==> src/rtl/uart_tx_arbiter.sv <==
// Round-robin, message-locked sharing of one uart_tx among NUM_REQ requesters; byte accepted in IDLE/HOLD,
// tx_valid_o from the next cycle until tx_done_i; requesters are backpressured by req_ready_o (one winner per cycle).
module uart_tx_arbiter #(
  parameter int NUM_REQ = 4
) (
  input  logic                   clk,
  input  logic                   rstn_i,
  input  logic [NUM_REQ-1:0]     req_valid_i,
  input  logic [NUM_REQ*8-1:0]   req_data_i,
  input  logic [NUM_REQ-1:0]     req_last_i,
  output logic [NUM_REQ-1:0]     req_ready_o,
  output logic [NUM_REQ-1:0]     grant_o,
  output logic                   busy_o,
  output logic [7:0]             tx_data_o,
  output logic                   tx_valid_o,
  input  logic                   tx_done_i,
  input  logic [31:0]            frame_to_i,
  input  logic [31:0]            gap_to_i,
  output logic [1:0]             err_o,
  input  logic                   err_clr_i
);
  localparam int IW = (NUM_REQ > 1) ? $clog2(NUM_REQ) : 1;

  typedef enum logic [1:0] {S_IDLE, S_SEND, S_HOLD} state_t;

  state_t          r_state, w_state_nxt;
  logic [IW-1:0]   r_ptr, r_owner;
  logic            r_last;
  logic [7:0]      r_tx_data;
  logic [31:0]     r_frame_cnt, r_gap_cnt;
  logic [1:0]      r_err;

  logic [IW-1:0]   w_win, w_cand, w_sel;
  logic            w_win_vld;
  int              w_idx;
  logic            w_accept, w_release, w_set_frame_err, w_set_gap_err;
  logic [NUM_REQ-1:0] w_ready;

  // First valid requester scanning upward from the rr pointer with wrap.
  always_comb begin
    w_win     = '0;
    w_win_vld = 1'b0;
    w_idx     = 0;
    w_cand    = '0;
    for (int i = 0; i < NUM_REQ; i++) begin
      w_idx = int'(r_ptr) + i;
      if (w_idx >= NUM_REQ) w_idx = w_idx - NUM_REQ;
      w_cand = IW'(w_idx);
      if (!w_win_vld && req_valid_i[w_cand]) begin
        w_win     = w_cand;
        w_win_vld = 1'b1;
      end
    end
  end

  always_comb begin
    w_state_nxt     = r_state;
    w_accept        = 1'b0;
    w_release       = 1'b0;
    w_set_frame_err = 1'b0;
    w_set_gap_err   = 1'b0;
    w_sel           = w_win;
    w_ready         = '0;
    case (r_state)
      S_IDLE: begin
        if (rstn_i && w_win_vld) begin
          w_accept       = 1'b1;
          w_ready[w_win] = 1'b1;
          w_state_nxt    = S_SEND;
        end
      end
      S_SEND: begin
        // A completed frame outranks a timeout landing on the same cycle.
        if (tx_done_i) begin
          if (r_last) begin
            w_release   = 1'b1;
            w_state_nxt = S_IDLE;
          end else begin
            w_state_nxt = S_HOLD;
          end
        end else if (frame_to_i != 32'd0 && r_frame_cnt == frame_to_i - 32'd1) begin
          w_set_frame_err = 1'b1;
          w_release       = 1'b1;
          w_state_nxt     = S_IDLE;
        end
      end
      S_HOLD: begin
        w_sel = r_owner;
        if (req_valid_i[r_owner]) begin
          w_accept         = 1'b1;
          w_ready[r_owner] = 1'b1;
          w_state_nxt      = S_SEND;
        end else if (gap_to_i != 32'd0 && r_gap_cnt == gap_to_i - 32'd1) begin
          w_set_gap_err = 1'b1;
          w_release     = 1'b1;
          w_state_nxt   = S_IDLE;
        end
      end
      default: w_state_nxt = S_IDLE;
    endcase
  end

  always_ff @(posedge clk) begin
    if (!rstn_i) r_state <= S_IDLE;
    else         r_state <= w_state_nxt;
  end

  always_ff @(posedge clk) begin
    if (!rstn_i) begin
      r_ptr       <= '0;
      r_owner     <= '0;
      r_last      <= 1'b0;
      r_tx_data   <= 8'h00;
      r_frame_cnt <= 32'd0;
      r_gap_cnt   <= 32'd0;
      r_err       <= 2'b00;
    end else begin
      if (w_accept) begin
        r_tx_data <= req_data_i[{w_sel, 3'b000} +: 8];
        r_last    <= req_last_i[w_sel];
        r_owner   <= w_sel;
      end
      if (w_release)
        r_ptr <= (r_owner == IW'(NUM_REQ - 1)) ? '0 : r_owner + 1'b1;
      if (w_state_nxt != r_state) begin
        r_frame_cnt <= 32'd0;
        r_gap_cnt   <= 32'd0;
      end else if (r_state == S_SEND) begin
        r_frame_cnt <= r_frame_cnt + 32'd1;
      end else if (r_state == S_HOLD) begin
        r_gap_cnt <= r_gap_cnt + 32'd1;
      end
      // Set wins over a simultaneous clear.
      r_err <= (err_clr_i ? 2'b00 : r_err) | {w_set_gap_err, w_set_frame_err};
    end
  end

  assign req_ready_o = w_ready;
  assign tx_valid_o  = (r_state == S_SEND);
  assign tx_data_o   = r_tx_data;
  assign busy_o      = (r_state != S_IDLE);
  assign grant_o     = busy_o ? (NUM_REQ'(1) << r_owner) : '0;
  assign err_o       = r_err;

endmodule
==> config.mk <==
export PLATFORM = ihp-sg13g2
export DESIGN_NAME = uart_tx_arbiter
export DESIGN_NICKNAME = d
export VERILOG_FILES = /design/src/rtl/uart_tx_arbiter.sv
export SDC_FILE = /design/constraint.sdc
export NUM_CORES = 1
export LEC_CHECK = 0
export BUFFER_PORTS_ARGS = -buffer_cell sg13g2_buf_2
export CORE_MARGIN = 24
export CORE_UTILIZATION = 64
export DETAILED_ROUTE_END_ITERATION = 8
export PLACE_DENSITY = 0.95
export SYNTH_ARGS = -nofsm -noshare
export SYNTH_HDL_FRONTEND = slang
export SYNTH_SLANG_ARGS = --single-unit
==> constraint.sdc <==
create_clock -name clk -period 3.5 [get_ports clk]
set_clock_uncertainty 0.15 [all_clocks]
set_input_delay 0.7 -clock clk [delete_from_list [all_inputs] [get_ports clk]]
set_output_delay 0.7 -clock clk [all_outputs]
set_load 0.005 [all_outputs]
Yosys cells after proc, flatten, opt, wreduce, memory -nomap -nowiden
Cells that the tools add are included.
- register bits: 81
- input port bits: 108
- output and inout bits: 20
- word-level logic and storage cells: 115
- $add $sub $neg: 12
- order comparisons: 13
- equal/unequal tests: 6
- shifts and indexed selects: 2
- muxes and demuxes: 54
- bitwise logic cells: 3
- reduce and logical (&&, ||, !) cells: 17
- operators by type and width (operator ; number):
    32-bit by 1-bit adder with 32-bit output, second input constant ; 2
    32-bit == test ; 2
    32-bit nonzero test ; 2
    32-bit by 1-bit subtractor with 32-bit output, second input constant ; 2
    2-bit two-way mux ; 17
    32-bit by 6-bit variable part select with 8-bit output ; 1
    1-bit two-way mux ; 22
    2-bit by 3-bit < comparator with 1-bit output, second input constant ; 7
    1-bit binary-select mux with 2-bit select ; 6
    4-bit two-way mux ; 3
    3-bit greater-or-equal comparator, second input constant ; 3
    1-bit logical AND ; 8
    4-bit one-hot mux with 2 select lines ; 1
    2-bit by 1-bit subtractor with 2-bit output, second input constant ; 4
    2-bit by 2-bit adder with 3-bit output, second input constant ; 2
    2-bit one-hot mux with 3 select lines ; 1
    1-bit demux with 2-bit select ; 2
    2-bit == test, second input constant ; 2
    2-bit by 1-bit greater-or-equal comparator with 1-bit output, second input constant ; 2
    1-bit one-hot mux with 2 select lines ; 2
    1-bit by 2-bit << shifter with 4-bit output, first input constant ; 1
    2-bit by 1-bit adder with 3-bit output, second input constant ; 1
    2-bit by 3-bit greater-or-equal comparator with 1-bit output, second input constant ; 1
    1-bit zero test ; 3
    other kinds (9) ; 10

Logic depth before layout (Yosys ltp)
Gate-level depths: netlist of the first run.
- word-level depth: 20
- mapped depth: 15

Worst setup path after synthesis of the first run
OpenSTA, ideal clock, no wires.
- kind: input -> register
- start point: input port gap_to_i[1]
- end point: register r_frame_cnt[10]
- data arrival time: 2.307 ns
- data required time: 3.229 ns
- slack: 0.922 ns
- stages on the path: 15
- cells stage by stage: buf_16 > nor4_2 > buf_8 > and4_1 > buf_8 > and3_1 > buf_2 > a22oi_1 > nor4_1 > and4_1 > a21o_1 > a21o_1 > buf_8 > buf_8 > a21oi_2
- word-level cells in the longest chain between the ends: 8
- elaborated cells on any way between the ends: 9
- classes of those cells: add/sub: 1; eq/ne: 2; mux: 3; reduce/logical: 3
- ends and longest elaborated chain (item ; line ; RTL):
    start: declaration ; 18 ; input logic [31:0] gap_to_i,
    32-bit by 1-bit subtractor with 32-bit output ; 93 ; end else if (gap_to_i != 32'd0 && r_gap_cnt == gap_to_i - 32'd1) begin
    32-bit == test ; 93 ;
    1-bit logical AND * ; 93 ;
    2-bit two-way mux * ; 93 ;
    2-bit two-way mux * ; 89 ; if (req_valid_i[r_owner]) begin
    2-bit one-hot mux with 3 select lines * ; 64 ; case (r_state)
    2-bit != test * ; 125 ; if (w_state_nxt != r_state) begin
    2-bit OR reduction (no line) * ; n/a ;
    end signal: assignment ; 129 ; r_frame_cnt <= r_frame_cnt + 32'd1;
    end: declaration ; 30 ; logic [31:0] r_frame_cnt, r_gap_cnt;
Every way passes the cells marked *; elsewhere a longest branch is shown, timed or not.
A chain may end at the register's enable or synchronous reset.

Worst setup path after layout of the first run
- start point: input port frame_to_i[1]
- end point: register r_frame_cnt[26]
- word-level cells in the longest chain between the ends: 8
- elaborated cells on any way between the ends: 9
- classes of those cells: add/sub: 1; eq/ne: 2; mux: 3; reduce/logical: 3
- ends and longest elaborated chain (item ; line ; RTL):
    start: declaration ; 17 ; input logic [31:0] frame_to_i,
    32-bit by 1-bit subtractor with 32-bit output ; 81 ; end else if (frame_to_i != 32'd0 && r_frame_cnt == frame_to_i - 32'd1) begin
    32-bit == test ; 81 ;
    1-bit logical AND * ; 81 ;
    2-bit two-way mux * ; 81 ;
    2-bit two-way mux * ; 74 ; if (tx_done_i) begin
    2-bit one-hot mux with 3 select lines * ; 64 ;
    2-bit != test * ; 125 ;
    2-bit OR reduction (no line) * ; n/a ;
Marked as above.

==> impl_results.md, run 1 <==
* Wire length of the first global-routing pass at 44.8 mm
* Static leakage at 405 nW
* Finished Cell Area at 15300 um2
* Yosys warning total at 1
* Number of max-capacitance violations reported at 0
* Post-synthesis sequential area ratio at 29.4%
* Largest cells by area after synthesis: dfrbpq_1 29%, xnor2_1 9.2%, nand2_1 6.1%, a21oi_1 6.0%, xor2_1 3.8%
* Post CTS Setup Buffer Count at 0
* Area occupied by registers at 3970 um2
* Data arrival, critical path at 2.85 ns
* Most frequent cells in the layout: 129 x buf_2, 114 x nand2_1, 89 x a21oi_1
* Fill cell total of the finished layout at 896
* Final worst path period share at 81.0%
* Final hold vios at 0
* Number of max-slew violations in the final report at 0
* Max-fanout violation count at 1
* Aggregate negative setup slack at 0 ns
* Post-synthesis area per instance at 14.3 um2
* Wire length on Metal3 at 11.7 mm
* Type of origin of the critical path: input port
* Crit-path max FO at 8
* Largest family of logic cells by synthesized area: simple AND/OR/NAND/NOR gates
* Sequential Power Share at 49.2%
* Post-Syn Area at 13500 um2
* DRT Wirelength at 29.1 mm
* Setup repair after global routing missed its margin: false
* Commonest register cell after synthesis: dfrbpq_1
* CTS tree: built
* Average via count per standard cell at 6.27
* Share of Yosys cell area claimed by the top area cell type at 29.4%
* Number of cells upsized or downsized after cts at 0
* Share of synthesized cell area in and, or, nand and nor gates at 31.9%
* Cell internal power dissipation at 2.10 mW
* Startpoint of the worst-slack reg-to-reg timing path: r_state[1]$_SDFF_PN0_
* Internal reg-to-reg setup slack at 1.14 ns
* Syn Inst Count at 947
* Die Footprint at 37400 um2
* Root buffer cell: buf_8
* Result of the run: finished with violations
* Part of the power in the clock network at 39.0%
* Switching power share of the total at 19.4%
* Number of global-route vias before repair at 6960
* Well-Tap Cells at 0
* Metal4 wirelength from detailed routing at 1.25 mm
* Count of port buffers added during placement at 127
* Total global-route track usage at 10.3%
* Die height at 193 um
* Largest vdd supply drop at 3060 uV
* Data required time of the worst path at 3.51 ns
* Xor and xnor area share after synthesis at 13.0%
* Placeable core region at 20300 um2
* Combinational fraction of design power at 11.8%
* Library cell with the largest summed area after synthesis: dfrbpq_1
* Iteration-0 DRC count of the detailed router at 489
* Diodes inserted at 0
* Total vias in the final route at 7208
* Clock sinks at 81
* Detailed-routing iteration count for the pre-antenna-repair pass at 7
* Leading cell type in the layout, fill and taps excluded: buf_2
* Number of flip-flops and latches in the synthesized netlist at 81
* Post-CTS Hold Fix Bufs at 0
* Worst slew margin at 82.0%
* Depth of the most critical reg-to-reg path at 9
* Net count reported at finish at 1244
* Post-route minimum period at 2.83 ns
* Count of distinct cell types in the synthesized netlist at 39
* Final setup viols at 0
* Total chip power at 2.60 mW
* Crit end category: register
* Residual DRC at 0
* Ratio of total power to cell area at 170 nW/um2
* Area after detailed placement at 14500 um2
* Max frequency at 353 MHz
* Top-Level Pins at 128
* Initial antenna violation count at 0
* Failing checks: fanout limit
* Die boundary width at 193 um
* Clock slew seen by the registers of the worst setup and hold paths at 0.03 ns
* Routed wire per std cell at 25.4 um
* Worst min-delay path startpoint: tx_data_o[1]$_SDFFE_PN0P_
* Congestion Overflow GR at 0
* Share of cell area taken by muxes after synthesis at 4.57%
* Compound-cell area share of the yosys netlist at 11.4%
* Wire length on Metal2 at 16.2 mm
* Area of the multi-input gates at 8230 um2
* Initial Util at 66.6%
* Final antenna-violating net count at 0
* Insertion delay of the later-clocked pin in the worst-skew pair at 0.30 ns
* Largest net degree at the start of global routing at 17
* Placer Congestion at 0.506
* Worst Hold Class: register to register
* P_sw at 504 uW
* Detail Placement HPWL at 22.9 mm
* Number of stages on the worst hold path at 2
* CTS Buf Count at 17
* H-tree depth reported by CTS at 4
* Worst Hold Path EP: tx_data_o[1]$_SDFFE_PN0P_
* Synth-to-layout area growth at 13.3%
* Startpoint-to-endpoint class of the critical path: input port to register
* Standard-cell row count at 37
* Fraction of layout cells with a size suffix above 1 at 15.3%
* Destination of the worst register-to-register timing path: r_gap_cnt[20]$_SDFFE_PP0P_
* Maximum clock insertion buffer count at 2
* Worst slew pin tran at 0.452 ns
worst max-delay path by stage:
stage          cells after the start  slack (ns)                           end            from
3_3_place_gp                      12        0.50  r_frame_cnt[24]$_SDFFE_PP0P_     gap_to_i[7]
5_1_grt                           13        0.44  r_frame_cnt[26]$_SDFFE_PP0P_  frame_to_i[10]
2_1_floorplan                     15        0.92  r_frame_cnt[10]$_SDFFE_PP0P_     gap_to_i[1]
3_5_place_dp                      12        0.39    r_gap_cnt[27]$_SDFFE_PP0P_     gap_to_i[7]
4_1_cts                           12        0.69    r_gap_cnt[27]$_SDFFE_PP0P_     gap_to_i[7]
6_report                          12        0.67  r_frame_cnt[26]$_SDFFE_PP0P_   frame_to_i[1]
critical path: stages:
cell and delay (ns):
buf_2 0.10, nor4_2 0.32, nand4_1 0.29, nor3_2 0.20, xnor2_1 0.15, a22oi_1 0.11, a21oi_1 0.12, nand4_1 0.18
nand2_1 0.13, buf_1 0.21, buf_1 0.22, a21oi_1 0.10
registers in the layout, indices dropped and copies added, names as in the netlist:
| signal | cells |
|---|---|
| r_last | 1 |
| err_o | 2 |
| r_gap_cnt | 32 |
| r_frame_cnt | 32 |
| r_owner | 2 |
| r_state | 2 |
| r_ptr | 2 |
| tx_data_o | 8 |
cells by family after synthesis:
family / Yosys count
other: 1
and+or+nand+nor: 451
AOI/OAI and AO/OA: 155
muxes: 23
DFF: 81
buffers and inverters: 115
xor gates and xnor gates: 121
Yosys cell counts (2+ instances only):
master,n
a21o_1,5
a21oi_1,89
a21oi_2,10
a221oi_1,9
a22oi_1,10
and2_1,18
and3_1,13
and4_1,13
buf_1,38
buf_16,2
buf_2,15
buf_4,10
buf_8,18
dfrbpq_1,81
dlygate4sd2_1,6
inv_1,26
mux2_1,13
mux4_1,10
nand2_1,114
nand2b_1,31
nand3_1,43
nand3b_1,8
nand4_1,33
nor2_1,52
nor2_2,2
nor2b_1,25
nor3_1,32
nor4_1,24
nor4_2,14
o21ai_1,32
or2_1,9
or3_1,9
or4_1,8
xnor2_1,86
xor2_1,35
power by group through the flow:
stage | registers, mW | logic [mW] | clock network (mW)
final | 1.28 | 0.307 | 1.01
after global routing | 1.28 | 0.335 | 1.07
after CTS | 1.28 | 0.302 | 1.03
after detailed placement | 1.29 | 0.298 | 0
after global placement | 1.29 | 0.290 | 0
after floorplan | 1.29 | 0.225 | 0
stage by stage:
stage	hold WS (ns)	setup WS (ns)	utilization [%]	instances
floorplan	0.135	0.922	-	1027
global placement	0.137	0.502	71.4	1117
CTS	0.152	0.693	75.5	1149
finish	0.149	0.666	75.5	1149
global route	0.161	0.437	75.5	1149
detailed placement	0.142	0.391	71.4	1117
layer usage:
layer	track usage, %	vias to the layer above	share of wire, %
Metal1	-	3666	-
Metal2	28.0	3292	56
Metal4	0.120	5	4.3
Metal5	0	-	0.065
Metal3	14.6	245	40
area by class of cell:
cell class | instances | area share [%]
multi-input cells | 750 | 53.8
flip-flops and latches | 81 | 25.9
repair buffers | 179 | 10.1
clock buffers | 17 | 4.90
tie cells | 81 | 3.84
inverters | 26 | 0.925
clock inverters | 15 | 0.534
(Power assumes the default switching activity.)
==> run 2, diff against run 1 <==
CORE_UTILIZATION = 54   (was 64)
PLACE_DENSITY = 0.85   (was 0.95)
clock period = 2.28 ns   (was 3.5 ns; I/O delays follow)
==> run 2 against run 1 <==
Net effect: combinational power increased by 88%; the run ends with fanout limit, setup timing unresolved; largest power group unchanged; final cell count increased by 12%; core utilization decreased by 6.7 points; sequential share of layout area decreased by 2.4 points; flip-flop and latch count unchanged; critical path type unchanged; via count increased by 7.5%; count of clock-buffer cells in the layout unchanged; register-to-register slack got worse by 1.0 ns; largest cell class unchanged.
==> impl_results.md, run 2 (synthesis gave the netlist of run 1 again) <==
* Worst Hold Class: register to register
* Largest vdd supply drop at 4620 uV (+51%)
* Die Footprint at 42500 um2 (+14%)
* Clock sinks at 81 (unchanged)
* Final worst path period share at 100%
* Crit path buffers/inverters at 5 (+2)
* Static leakage at 590 nW (+46%)
* Most frequent cells in the layout: 157 x buf_2, 131 x buf_1, 113 x nand2_1
* DRT Wirelength at 32.2 mm (+10%)
* Max frequency at 437 MHz
* Combinational fraction of design power at 14.1% (+2.3 points)
* Initial Util at 55.2% (-11 points)
* Net count reported at finish at 1378 (+11%)
* Hold slack final at 0.157 ns (+0.00816 ns)
* Crit end category: register
* Final antenna-violating net count at 0 (unchanged)
* P_sw at 799 uW (+59%)
* Metal4 wirelength from detailed routing at 1.69 mm (+35%)
* Fraction of layout cells with a size suffix above 1 at 19.6% (+4.3 points)
* H-tree depth reported by CTS at 4 (unchanged)
* Synth-to-layout area growth at 24.6%
* Type of origin of the critical path: input port
* Congestion Overflow GR at 0 (unchanged)
* Placeable core region at 24500 um2 (+21%)
* Pre-CTS WS at -0.330 ns (-0.721 ns)
* Largest net degree at the start of global routing at 17 (unchanged)
* Biggest cell delay along the critical path at 0.24 ns (-0.08 ns)
* Data arrival, critical path at 2.30 ns (-0.55 ns)
* Final hold vios at 0 (unchanged)
* Crit-path max FO at 8 (unchanged)
* Cell internal power dissipation at 3.29 mW (+57%)
* Max-fanout violation count at 1 (unchanged)
* Final setup viols at 1 (+1)
* Diodes inserted at 0 (unchanged)
* Worst slew pin tran at 0.326 ns (-0.126 ns)
* Post-route minimum period at 2.29 ns
* Leading cell type in the layout, fill and taps excluded: buf_2
* Average via count per standard cell at 6.04 (-3.7%)
* CTS tree: built
* Placer Congestion at 0.542 (+7.1%)
* Initial antenna violation count at 0 (unchanged)
* Depth of the most critical reg-to-reg path at 12 (+3)
* Insertion delay of the later-clocked pin in the worst-skew pair at 0.30 ns (about the same)
* Sequential Power Share at 48.0% (-1.2 points)
* Iteration-0 DRC count of the detailed router at 577 (+18%)
* Worst slew margin at 87.0% (+5.0 points)
* Die boundary width at 206 um (+6.7%)
* Standard-cell row count at 41 (+11%)
* Residual DRC at 0 (unchanged)
* Wire length on Metal2 at 17.7 mm (+9.5%)
* Failing checks: fanout limit, setup timing
* Number of cells in the finished layout apart from fillers at 1283 (+12%)
* Detail Placement HPWL at 24.5 mm (+6.7%)
* Wire length on Metal3 at 12.7 mm (+8.8%)
* Number of global-route vias before repair at 7366 (+5.8%)
* Cell count along the critical path at 14 (+2)
* Well-Tap Cells at 0 (unchanged)
* Dpl cells at 1235 (+11%)
* Crit path cell chain: buf_2 > or4_1 > or3_1 > buf_4 > nor4_2 > xnor2_1 > nor4_2 > and4_1 > nand4_1 > buf_2 > nand2_2 > buf_2 > buf_8 > a21oi_1
* Top-Level Pins at 128 (unchanged)
* Switching power share of the total at 19.5% (+0.15 points)
* Data required time of the worst path at 2.29 ns (-1.22 ns)
* Part of the power in the clock network at 37.9% (-1.1 points)
* Cell seen most often among critical-path stages: buf_2
* Top Family by Delay on Critical Path: simple AND/OR/NAND/NOR gates
* Worst path slowest cell: or4_1
* Result of the run: finished with violations
* CTS Buf Count at 17 (unchanged)
* Die height at 206 um (+6.7%)
* Clock slew seen by the registers of the worst setup and hold paths at 0.03 ns (about the same)
* Maximum clock insertion buffer count at 2 (unchanged)
* Wire length of the first global-routing pass at 47.2 mm (+5.2%)
* Number of max-capacitance violations reported at 0 (unchanged)
* Number of stages on the worst hold path at 2 (unchanged)
* Count of port buffers added during placement at 127 (unchanged)
* Routed wire per std cell at 25.1 um (-1.1%)
* Root buffer cell: buf_8
* Number of max-slew violations in the final report at 0 (unchanged)
* Total global-route track usage at 9.33% (-0.95 points)
* Startpoint-to-endpoint class of the critical path: input port to register
* Total vias in the final route at 7750 (+7.5%)
* Detailed-routing iteration count for the pre-antenna-repair pass at 5 (-2)
* Fin worst setup slack at -0.00901 ns (-0.675 ns)
* Ratio of total power to cell area at 243 nW/um2 (+43%)
==> run 2: cell types whose count changed in the layout (fill, tap and decap cells not counted), sizes merged <==
cell	delta
buf	+134
==> run 2: per-layer routing <==
metal / track usage (%) / up-vias / part of all wire (%)
Metal2: 24.9 / 3511 / 55
Metal3: 13.6 / 305 / 39
Metal1: - / 3930 / -
Metal5: 0 / - / 0.13
Metal4: 0.136 / 4 / 5.3
==> run 2: repair_timing <==
| action | 4_1_cts | 5_1_grt |
|---|---|---|
| cloned | 0 | 0 |
| endpoints found under the setup margin | 31 | 66 |
| resized for setup | 3 | 37 |
| pin swaps | 2 | 26 |
| hold buffers | 0 | 0 |
| setup buffers | 2 | 16 |
==> run 2: power groups by stage <==
| stage | Combinational [mW] | Sequential [mW] | Clock (mW) |
|---|---|---|---|
| floorplan | 0.350 | 1.98 | 0 |
| global placement | 0.511 | 1.98 | 0 |
| detailed placement | 0.523 | 1.98 | 0 |
| CTS | 0.530 | 1.97 | 1.56 |
| global route | 0.622 | 1.97 | 1.63 |
| finish | 0.576 | 1.97 | 1.55 |
==> run 2: layout make-up <==
| class | instances | area, um2 |
|---|---|---|
| fillers | 1153 | 7650 |
| repair buffers | 313 | 2900 |
| tie cells | 81 | 588 |
| multi-input cells | 750 | 8400 |
| clock inverters | 15 | 81.6 |
| clock buffers | 17 | 749 |
| flip-flops and latches | 81 | 3970 |
| inverters | 26 | 142 |
==> run 2: path summary, 6_finish.rpt <==
kind	start	end	slack [ns]
worst max register to register	r_frame_cnt[19]$_SDFFE_PP0P_	r_frame_cnt[11]$_SDFFE_PP0P_	0.14
worst min register to register	tx_data_o[0]$_SDFFE_PN0P_	tx_data_o[0]$_SDFFE_PN0P_	0.16
worst max-delay path	frame_to_i[1]	r_frame_cnt[11]$_SDFFE_PP0P_	-0.009
worst min-delay path	tx_data_o[0]$_SDFFE_PN0P_	tx_data_o[0]$_SDFFE_PN0P_	0.16
==> run 2: worst reg2reg max path, stage by stage, from the launching register on <==
cell,delay [ns]
dfrbpq_1,0.27
xnor2_1,0.20
nor2b_1,0.15
o21ai_1,0.06
mux2_1,0.12
a221oi_1,0.18
and4_1,0.22
nand4_1,0.12
buf_2,0.12
nand2_2,0.07
buf_2,0.14
buf_8,0.11
a21oi_1,0.10
==> run 2: stage by stage <==
stage / power, mW / instance area, um2 / util [%] / setup TNS, ns
final: 4.09 / 16800 / 68.7 / -0.00901
after global routing: 4.21 / 16800 / 68.7 / -1.34
after CTS: 4.05 / 16500 / 67.2 / 0
after detailed placement: 2.51 / 15600 / 63.7 / -19.66
after global placement: 2.49 / 15600 / 63.7 / -18.23
after floorplan: 2.33 / 14100 / - / -1.54
==> run 3, diff against run 2 <==
PLACE_DENSITY = unset   (was 0.85)
PLACE_DENSITY_LB_ADDON = 0.1   (was unset)
==> run 3 against run 2 <==
Net effect: the run ends with fanout limit unresolved; core utilization increased by 0.059 points; combinational power hardly changed; register-to-register slack improved by 0.06 ns; wire length is 9.7% lower; via count fell by 5.1%; non-clock buffer count rose by 2; sequential share of layout area about the same; global-route usage down 0.25 points; highest routed layer is now Metal4.
==> impl_results.md, run 3 (synthesis gave the netlist of run 1 again) <==
* Result of the run: finished with violations
* Failing checks: fanout limit
* Well-Tap Cells at 0 (unchanged)
* Area after detailed placement at 15800 um2 (+1.6%)
* Post-CTS Hold Fix Bufs at 0 (unchanged)
* CTS Buf Count at 17 (unchanged)
* Static leakage at 566 nW (-4.2%)
* H-tree depth reported by CTS at 4 (unchanged)
* Congestion Overflow GR at 0 (unchanged)
* Leading cell type in the layout, fill and taps excluded: buf_2
* Synth-to-layout area growth at 24.7% (about the same)
* Diodes inserted at 0 (unchanged)
* Count of port buffers added during placement at 127 (unchanged)
* Number of max-capacitance violations reported at 0 (unchanged)
* Internal reg-to-reg setup slack at 0.20 ns (+0.06 ns)
* Clock sinks at 81 (unchanged)
* Total vias in the final route at 7352 (-5.1%)
* Fraction of layout cells with a size suffix above 1 at 18.3% (-1.4 points)
* Fin worst setup slack at 0.0855 ns (+0.0945 ns)
* Max-fanout violation count at 1 (unchanged)
* Crit path cell chain: buf_2 > or4_1 > or3_2 > buf_1 > or4_1 > o21ai_1 > a22oi_1 > nor4_2 > nand4_1 > nand2_2 > buf_8 > buf_8 > buf_16 > a21oi_1
* Data arrival, critical path at 2.22 ns (-0.08 ns)
* Routed wire per std cell at 22.6 um (-9.8%)
* Data required time of the worst path at 2.31 ns (+0.02 ns)
* Biggest cell delay along the critical path at 0.26 ns (+0.02 ns)
* Placeable core region at 24500 um2 (unchanged)
* Core utilization of the finished layout at 68.8% (about the same)
* Net count reported at finish at 1380 (+0.15%)
* Die Footprint at 42500 um2 (unchanged)
* Area of the multi-input gates at 8340 um2 (-0.67%)
* Detailed-routing iteration count for the pre-antenna-repair pass at 4 (-1)
* Maximum clock insertion buffer count at 2 (unchanged)
* Max frequency at 456 MHz (+4.3%)
* Die height at 206 um (unchanged)
* Worst slew margin at 86.9% (-0.12 points)
* Final antenna-violating net count at 0 (unchanged)
* Number of cells in the finished layout apart from fillers at 1285 (+0.16%)
* Clock slew seen by the registers of the worst setup and hold paths at 0.03 ns (about the same)
* Average via count per standard cell at 5.72 (-5.3%)
* Placer Congestion at 0.547 (+0.90%)
* Crit-path max FO at 8 (unchanged)
* Total chip power at 4.09 mW (-0.13%)
* Initial Util at 55.2% (unchanged)
* Fill cell total of the finished layout at 1285 (+11%)
* Root buffer cell: buf_8
* Type of origin of the critical path: input port
* Residual DRC at 0 (unchanged)
* Total global-route track usage at 9.07% (-0.25 points)
* Final worst path period share at 96.3% (-4.1 points)
* Number of max-slew violations in the final report at 0 (unchanged)
* Iteration-0 DRC count of the detailed router at 360 (-38%)
* Final setup viols at 0 (-1)
* Post-route minimum period at 2.19 ns (-0.0945 ns)
* Initial antenna violation count at 0 (unchanged)
* Worst path slowest cell: or3_2
* Standard-cell row count at 41 (unchanged)
* Wire length of the first global-routing pass at 45.6 mm (-3.3%)
* Worst slew pin tran at 0.329 ns (+0.00311 ns)
* Crit end category: register
* Largest vdd supply drop at 3780 uV (-18%)
* DRT Wirelength at 29.1 mm (-9.7%)
* Startpoint-to-endpoint class of the critical path: input port to register
* Detail Placement HPWL at 24.0 mm (-2.1%)
* Ratio of total power to cell area at 243 nW/um2 (-0.22%)
* Pre-CTS WS at -0.292 ns (+0.0386 ns)
* CTS tree: built
* Die boundary width at 206 um (unchanged)
* Worst Hold Class: register to register
* Dpl cells at 1248 (+1.1%)
* Area occupied by registers at 3970 um2 (unchanged)
* Most frequent cells in the layout: 147 x buf_2, 142 x buf_1, 113 x nand2_1
* Largest net degree at the start of global routing at 17 (unchanged)
* Top-Level Pins at 128 (unchanged)
* Insertion delay of the later-clocked pin in the worst-skew pair at 0.30 ns (about the same)
* Finished Cell Area at 16800 um2 (about the same)
* Number of global-route vias before repair at 7232 (-1.8%)
* Final hold vios at 0 (unchanged)
## run 3: changes by cell type in the layout (fill, tap and decap cells not counted), sizes merged
| cell | delta |
|---|---|
| buf | +2 |
## run 3: area by class of cell
cell class / instances / share of cell area (%)
Clock buffer: 17 / 4.45
Clock inverter: 15 / 0.485
Inverter: 26 / 0.840
Multi-Input combinational cell: 750 / 49.6
Sequential cell: 81 / 23.6
Tie cell: 81 / 3.49
Timing Repair Buffer: 315 / 17.6
## run 3: worst paths after layout
kind	from	end	cells past startpoint
min	tx_data_o[3]$_SDFFE_PN0P_	tx_data_o[3]$_SDFFE_PN0P_	2
min reg2reg	tx_data_o[3]$_SDFFE_PN0P_	tx_data_o[3]$_SDFFE_PN0P_	2
max reg2reg	r_state[1]$_SDFF_PN0_	r_gap_cnt[20]$_SDFFE_PP0P_	9
max	frame_to_i[1]	r_gap_cnt[29]$_SDFFE_PP0P_	14
## run 3: worst max-delay path: cells and delay by family
kind	cells	cell delay, ns
and+or+nand+nor	6	1.12
buffers and inverters	5	0.44
AOI/OAI and AO/OA	3	0.20
## run 3: through the flow
step | hold slack, ns | setup TNS (ns)
after floorplan | 0.135 | -1.54
after global placement | 0.138 | -15.17
after detailed placement | 0.141 | -17.41
after CTS | 0.149 | 0
after global routing | 0.161 | -0.00552
final | 0.145 | 0
## run 3: timing repair
item,in CTS,in global routing
endpoints found under the setup margin,0,66
gates resized for setup,0,20
setup buffers,0,5
## run 3: per-layer routing
layer | wire length (um) | track usage (%) | up-vias
Metal1 | - | - | 3942
Metal2 | 16200 | 23.4 | 3288
Metal5 | 0 | 0 | -
Metal4 | 601 | 0 | 0
Metal3 | 12200 | 13.9 | 122
## run 3: where the power goes
| group | switching (mW) | internal (mW) | total, mW |
|---|---|---|---|
| sequential | 0.0115 | 1.95 | 1.96 |
| combinational | 0.290 | 0.284 | 0.574 |
| clock | 0.480 | 1.07 | 1.55 |
| total | 0.781 | 3.31 | 4.09 |
